==> src/rtl/csa_pkg.sv <==
// Shared carry-save parameters and the redundant {c, s} pair type, used by the
// compressor tree and the carry-propagate resolver.
package csa_pkg;

    localparam int CSA_WIDTH  = 92;
    localparam int CSA_LIMB   = 23;
    localparam int CSA_STAGES = CSA_WIDTH / CSA_LIMB;

    typedef struct packed {
        logic [CSA_WIDTH-1:0] c;
        logic [CSA_WIDTH-1:0] s;
    } csa_pair_t;

endpackage

==> src/rtl/cpa_limb.sv <==
// One LIMB-bit carry-propagate adder slice with carry in/out.
module cpa_limb #(
    parameter int LIMB = 23
) (
    input  logic [LIMB-1:0] a,
    input  logic [LIMB-1:0] b,
    input  logic            cin,
    output logic [LIMB-1:0] sum,
    output logic            cout
);

    assign {cout, sum} = {1'b0, a} + {1'b0, b} + {{LIMB{1'b0}}, cin};

endmodule

==> src/rtl/csa_resolve_92.sv <==
// Pipelined carry-save to binary resolver, one limb per stage, valid/ready with
// a global stall. Optional bit-WIDTH carry and sticky overflow: CSA_RESOLVE_OVF_EN.
module csa_resolve_92
    import csa_pkg::*;
#(
    parameter int WIDTH = CSA_WIDTH,
    parameter int LIMB  = CSA_LIMB
) (
    input  logic             clk,
    input  logic             rst,
    input  logic             in_valid,
    output logic             in_ready,
    input  logic [WIDTH-1:0] in_c,
    input  logic [WIDTH-1:0] in_s,
    output logic             out_valid,
    input  logic             out_ready,
    output logic [WIDTH-1:0] out_sum,
    output logic             out_carry,
    output logic             ovf_sticky
);

    localparam int STAGES = WIDTH / LIMB;
    localparam logic [WIDTH-1:0] LMASK = {{(WIDTH-LIMB){1'b0}}, {LIMB{1'b1}}};

    if (WIDTH % LIMB != 0) begin : g_bad_width
        $error("csa_resolve_92: WIDTH must be a multiple of LIMB");
    end

    // Index 0 is the input capture register; index k holds the result of adder k-1.
    logic                         adv;
    logic [STAGES:0]              vld_pipe;
    logic [STAGES:0][WIDTH-1:0]   s_q;
    logic [STAGES-1:0][WIDTH-1:0] c_q;
    logic [STAGES-1:0][WIDTH-1:0] s_nx;
    logic [STAGES-1:0][LIMB-1:0]  lsum;
    logic [STAGES-1:0]            lcout;
    logic [STAGES-1:0]            cin;
    logic [STAGES-2:0]            cy_q;

    assign adv       = !out_valid || out_ready;
    assign in_ready  = adv;
    assign out_valid = vld_pipe[STAGES];
    assign out_sum   = s_q[STAGES];
    assign cin       = {cy_q, 1'b0};

    for (genvar j = 0; j < STAGES; j++) begin : g_stage
        cpa_limb #(.LIMB(LIMB)) u_limb (
            .a    (c_q[j][j*LIMB +: LIMB]),
            .b    (s_q[j][j*LIMB +: LIMB]),
            .cin  (cin[j]),
            .sum  (lsum[j]),
            .cout (lcout[j])
        );
        // Resolved limb replaces the sum limb in place; other limbs ride along.
        assign s_nx[j] = (s_q[j] & ~(LMASK << (j*LIMB))) | (WIDTH'(lsum[j]) << (j*LIMB));
    end

    always_ff @(posedge clk) begin
        if (rst) begin
            vld_pipe <= '0;
            s_q      <= '0;
            c_q      <= '0;
            cy_q     <= '0;
        end else if (adv) begin
            vld_pipe <= {vld_pipe[STAGES-1:0], in_valid};
            c_q[0]   <= in_c;
            s_q[0]   <= in_s;
            for (int j = 0; j < STAGES; j++) begin
                s_q[j+1] <= s_nx[j];
            end
            for (int j = 0; j < STAGES-1; j++) begin
                c_q[j+1] <= c_q[j];
                cy_q[j]  <= lcout[j];
            end
        end
    end

`ifdef CSA_RESOLVE_OVF_EN
    logic carry_q;
    logic sticky_q;
    logic unused_bits;

    always_ff @(posedge clk) begin
        if (rst) begin
            carry_q  <= 1'b0;
            sticky_q <= 1'b0;
        end else begin
            if (adv) carry_q <= lcout[STAGES-1];
            if (out_valid && out_ready && carry_q) sticky_q <= 1'b1;
        end
    end

    assign out_carry   = carry_q;
    assign ovf_sticky  = sticky_q;
    assign unused_bits = ^c_q[STAGES-1];
`else
    // Top carry is dropped; only the top limb of the last carry vector is consumed.
    logic unused_bits;
    assign out_carry   = 1'b0;
    assign ovf_sticky  = 1'b0;
    assign unused_bits = ^{c_q[STAGES-1], lcout[STAGES-1]};
`endif

endmodule

==> config.mk <==
export PLATFORM = ihp-sg13g2
export DESIGN_NAME = csa_resolve_92
export DESIGN_NICKNAME = d
export VERILOG_FILES = /design/src/rtl/csa_pkg.sv /design/src/rtl/cpa_limb.sv /design/src/rtl/csa_resolve_92.sv
export SDC_FILE = /design/constraint.sdc
export NUM_CORES = 2
export LEC_CHECK = 0
export BUFFER_PORTS_ARGS = -buffer_cell sg13g2_buf_2
export CORE_ASPECT_RATIO = 1.2
export CORE_UTILIZATION = 50
export CTS_CLUSTER_DIAMETER = 120
export DETAILED_ROUTE_END_ITERATION = 6
export HOLD_SLACK_MARGIN = 0.06
export PLACE_DENSITY_LB_ADDON = 0.25
export RECOVER_POWER = 25
export REMOVE_ABC_BUFFERS = 1
export SLEW_MARGIN = 20
export SYNTH_ARGS = -nofsm -noshare
export SYNTH_HDL_FRONTEND = slang
export SYNTH_SLANG_ARGS = --single-unit
==> constraint.sdc <==
create_clock -name clk -period 2.2 [get_ports clk]
set_input_delay 0.11 -clock clk [delete_from_list [all_inputs] [get_ports clk]]
set_output_delay 0.11 -clock clk [all_outputs]
set_load 0.05 [all_outputs]
# Word level (Yosys, flattened, before mapping)
# Index checks and enable logic that the tools add are counted.
[totals]
reg_bits = 836
input_bits = 188
elab_cells = 24
[classes]
addsub = 7
n_bitwise = 4
reduce_logical = 2
[ops]
columns = ["operator", "n"]
rows = [
  ["69-bit by 92-bit bitwise OR with 92-bit output", 1],
  ["92-bit by 23-bit bitwise OR with 92-bit output", 1],
  ["92-bit by 46-bit bitwise OR with 92-bit output", 1],
  ["92-bit by 69-bit bitwise OR with 92-bit output", 1],
  ["23-bit by 23-bit adder with 24-bit output", 3],
  ["24-bit by 1-bit adder with 24-bit output", 2],
  ["23-bit by 1-bit adder with 23-bit output", 1],
  ["23-bit adder", 1],
  ["1-bit zero test", 1],
  ["1-bit logical OR", 1],
]

# Longest topological paths before layout
[depth]
word_depth = 3
depth_mapped = 17

# Modules after synthesis
# Synthesis repeated with hierarchy kept, for this count alone.
[hier_totals]
hier_cells = 3389
hier_area_um2 = 67171.7
[by_module_without_submodules]
columns = ["module", "n_inst", "cells_per_inst", "area_each_um2", "seq_area_each_um2"]
rows = [
  ["csa_resolve_92", 1, 2661, 59465.1, 34194.2],
  ["cpa_limb", 4, 182, 1926.6, 0.0],
]

# Worst setup path after synthesis
# No wires, ideal clock.
[synth_timing]
kind = "register to register"
startpoint = "register c_q[7] in the netlist's numbering"
endpoint = "register s_q[114] in the netlist's numbering"
t_arrival_ns = 1.794
required_time_ns = 2.077
path_slack_ns = 0.283
stages_incl_launch_ff = 17
path_buffers = 4
period_less_slack_ns = 1.917
cell_sequence = "dfrbpq_1 -> buf_2 -> xnor2_1 -> or4_1 -> nand3_1 -> and2_1 -> buf_2 -> and4_1 -> a21oi_1 -> a22oi_1 -> buf_4 -> nand2_1 -> a221oi_1 -> a21o_1 -> buf_2 -> and4_1 -> nor3_1"
[synth_between]
elab_chain_cells = 2
[synth_lines]
columns = ["item", "line_no", "rtl"]
rows = [
  ["from (decl)", "csa_resolve_92.sv:33", "logic [STAGES-1:0][WIDTH-1:0] c_q;"],
  ["from (signal, indexed assignment)", "csa_resolve_92.sv:72", "c_q[j+1] <= c_q[j];"],
  ["23-bit by 23-bit adder with 24-bit output", "cpa_limb.sv:12", "assign {cout, sum} = {1'b0, a} + {1'b0, b} + {{LIMB{1'b0}}, cin};"],
  ["92-bit by 23-bit bitwise OR with 92-bit output", "csa_resolve_92.sv:55", "assign s_nx[j] = (s_q[j] & ~(LMASK << (j*LIMB))) | (WIDTH'(lsum[j]) << (j*LIMB));"],
  ["to (signal, indexed assignment)", "csa_resolve_92.sv:69", "s_q[j+1] <= s_nx[j];"],
  ["to (decl)", "csa_resolve_92.sv:32", "logic [STAGES:0][WIDTH-1:0] s_q;"],
]
# Every way passes these cells.
# A chain may end at the register's enable or synchronous reset.

# Worst setup path after layout
[layout_timing]
startpoint = "register s_q[1] in the netlist's numbering"
endpoint = "register s_q[114] in the netlist's numbering"
[layout_between]
elab_chain_cells = 2
[layout_lines]
columns = ["item", "line_no"]
rows = [
  ["23-bit by 23-bit adder with 24-bit output", "cpa_limb.sv:12"],
  ["92-bit by 23-bit bitwise OR with 92-bit output", "csa_resolve_92.sv:55"],
]
# Every way passes these cells.

==> results.md <==
- Outcome: complete, but fails checks
- Violated checks: max-fanout violations
- PortBufs: 281
- H-tree lvl count: 4
- Peak supply drop: 14600 uV
- Latest clock arrival within the worst-skew pair: 0.34 ns
- Post-synthesis register bit count: 698
- Global-route wire length before repair: 177000 um
- Synth-to-Final Area Change: 25.5%
- Sequential power share: 0.587
- Fmax: 466 MHz
- Core Region: 0.122 sq mm
- Register area share after synthesis: 0.553
- Clk_skew: 0.00851 ns
- Most frequent CP cell: a21o_1
- Relative max-transition margin: 0.853
- Gr ovfl total: 0
- Core Rows: 101
- N_taps: 0
- WP buf/inv: 1
- Dpl cell area: 0.0692 sq mm
- Critical path, cell by cell: or2_1 -> a21o_2 -> a21o_1 -> or4_1 -> a21o_1 -> a21oi_2 -> a22oi_1 -> o21ai_1 -> a221oi_1 -> buf_2 -> a21o_1 -> a221oi_1 -> nor3_1
- Root Driver: buf_16
- Vias in the first global route: 28200
- Metal3 usage: 0.157
- Avg Cell Area, Syn: 15.6 sq um
- IO Count: 284
- Metal2 GRT Util: 0.233
- Final WL: 112000 um
- Yosys warns: 1
- # diodes: 0
- Initial Util: 0.505
- Post-Syn Instances: 3957
- GR peak layer: Metal2
- Largest fanout on the critical path: 4
- P_int: 25.9 mW
- Reg clk slew, reported paths: 0.02 ns
- Worst path max stage delay: 0.26 ns
- DPL Wire Length: 83500 um
- Via-per-instance ratio: 5.26
- Switching fraction of total power: 0.156
- DR vias: 27600
- CTS tree: built
- Worst Hold Class: input pin to register
- Slowest cell on the critical path: or4_1
- Leak: 3240 nW
- Share of cells above drive strength 1: 0.0764
- Largest net degree at the start of global routing: 17
- RD Place Congestion: 0.521
- Clock network power share: 0.369
- Antenna violations before repair: 0
- Psw: 4.77 mW
- Number of CTS-inserted buffers: 105
- Die X: 356 um
- Remaining DRCs: 0
- RSZ-0062 raised after global routing: yes
- Setup ws final: 0.0528 ns
- Post-route ant nets: 0
- Critical path's top delay family: compound AO/OA/AOI/OAI gates
- Synth cell types: 36
- Clock sinks: 698
- Tcrit/Tclk final: 0.976
- Hold Fails Final Rpt: 0
- PD cells: 395 mW/mm^2
- Die area: 0.150 sq mm
- Post-route cell area: 0.0777 sq mm
- Hold slack final: 0.151 ns
- Die span in y: 420 um
- Final min period: 2.15 ns
- Pre-Repair DR Iteration Count: 4
- Gate power share: 0.044
- Max-cap violations: 0
- Max-fanout violation count: 1
- Endpoints failing setup: 0
- Grt Metal4 use: 0.000140
- CP arrival: 2.37 ns
- Cell Area, Synth: 0.0619 sq mm
- # fillers: 6224
- Fin. max-slew vios: 0
- Worst setup EP type: register
- Place WS: -0.0908 ns
- Clk buf depth: 3
- Nets: 5427
- Startpoint Class: register
- Wirelength per Cell: 21.4 um
- Worst Tran Pin Value: 0.368 ns
- Crit Path Category: register to register
- GRT Total Usage: 0.0958
- Worst EP required: 2.42 ns
- DR iter-0 viols: 1171
==> routing by layer <==
metal	vias up	routed length, um
Metal1	15200	-
Metal2	12100	60200
Metal3	277	50600
Metal4	0	1480
Metal5	-	0
==> logic make-up after synthesis <==
| logic type | after synthesis | synth area share |
|---|---|---|
| DFF | 698 | 0.553 |
| other | 2 | 0.000235 |
| AOI/OAI and AO/OA | 854 | 0.130 |
| xor gates and xnor gates | 174 | 0.0408 |
| and+or+nand+nor | 1761 | 0.218 |
| buffers and inverters | 468 | 0.0587 |
==> metrics by stage <==
stage,cells,util,TNS (ns),power [mW]
3_5_place_dp,4911,0.565,-0.257,19.2
2_1_floorplan,4234,-,-,18.8
3_3_place_gp,4910,0.565,-0.0335,19.2
4_1_cts,5218,0.633,0,30.8
5_1_grt,5246,0.634,-0.600,31.4
6_report,5246,0.634,0,30.7
==> path summary, 6_finish.rpt <==
check | startpoint | cells past startpoint | slack (ns) | endpoint
worst max-delay path | s_q[1] | 13 | 0.05 | s_q[114]
worst min-delay path | rst | 3 | 0.15 | s_q[155]
worst max register to register | s_q[1] | 13 | 0.05 | s_q[114]
worst min register to register | out_sum[40] | 2 | 0.29 | out_sum[40]
==> cells in the final DEF, fill, tap and decap left out, drive strengths merged <==
master | netlist | routed
a21o | 31 | 31
a21oi | 709 | 709
a221oi | 18 | 18
a22oi | 17 | 17
and2 | 35 | 35
and3 | 5 | 5
and4 | 4 | 4
buf | 421 | 825
dfrbpq | 698 | 698
dlygate4sd3 | 0 | 187
inv | 47 | 47
nand2 | 1352 | 1352
nand2b | 10 | 10
nand3 | 45 | 45
nand3b | 4 | 4
nand4 | 14 | 14
nor2 | 167 | 167
nor2b | 6 | 6
nor3 | 65 | 65
nor4 | 19 | 19
o21ai | 79 | 79
or2 | 20 | 20
or3 | 10 | 10
or4 | 5 | 5
tiehi | 1 | 698
tielo | 1 | 2
xnor2 | 126 | 126
xor2 | 48 | 48
==> power by group through the flow <==
stage          registers [mW]  clock network (mW)  logic (mW)
6_report                 18.0                11.3        1.36
5_1_grt                  18.0                11.9        1.53
4_1_cts                  18.0                11.4        1.34
3_5_place_dp             18.1                   0        1.13
3_3_place_gp             18.1                   0        1.11
2_1_floorplan            18.1                   0       0.717
==> worst min-delay path, stage by stage <==
cell and delay [ns]:
buf_2 0.15, buf_2 0.16, a21oi_1 0.04
==> layout make-up <==
cell class | instances | area [sq um] | share of cell area
Sequential cell | 698 | 34200 | 0.441
Multi-Input combinational cell | 2789 | 24100 | 0.310
Tie cell | 700 | 5080 | 0.0654
Timing Repair Buffer | 898 | 8810 | 0.114
Inverter | 47 | 256 | 0.00329
Clock buffer | 114 | 5170 | 0.0666
==> state kept, by name (all words and copies together) (netlist names) <==
signal,cells
s_q,368
c_q,230
out_sum,92
vld_pipe,5
cy_q,3
==> cell usage after synthesis (all sizes together) <==
master | n | area share
a21o | 31 | 0.0064
a21oi | 709 | 0.10
a221oi | 18 | 0.0042
a22oi | 17 | 0.0030
and2 | 35 | 0.0051
and3 | 5 | 0.0010
and4 | 4 | 0.00094
buf | 421 | 0.055
dfrbpq | 698 | 0.55
inv | 47 | 0.0041
nand2 | 1352 | 0.16
nand2b | 10 | 0.0015
nand3 | 45 | 0.0066
nand3b | 4 | 0.00082
nand4 | 14 | 0.0025
nor2 | 167 | 0.020
nor2b | 6 | 0.00088
nor3 | 65 | 0.0096
nor4 | 19 | 0.0042
o21ai | 79 | 0.012
or2 | 20 | 0.0029
or3 | 10 | 0.0021
or4 | 5 | 0.0012
tiehi | 1 | 0.00012
tielo | 1 | 0.00012
xnor2 | 126 | 0.030
xor2 | 48 | 0.011
==> what timing repair did <==
action	4_1_cts	5_1_grt
pin swaps	10	47
setup buffers	6	30
setup endpoints to repair	6	19
hold buffers	187	0
endpoints found under the hold margin	186	0
resized for setup	5	31
No activity file was read; power rests on OpenSTA's default activity.
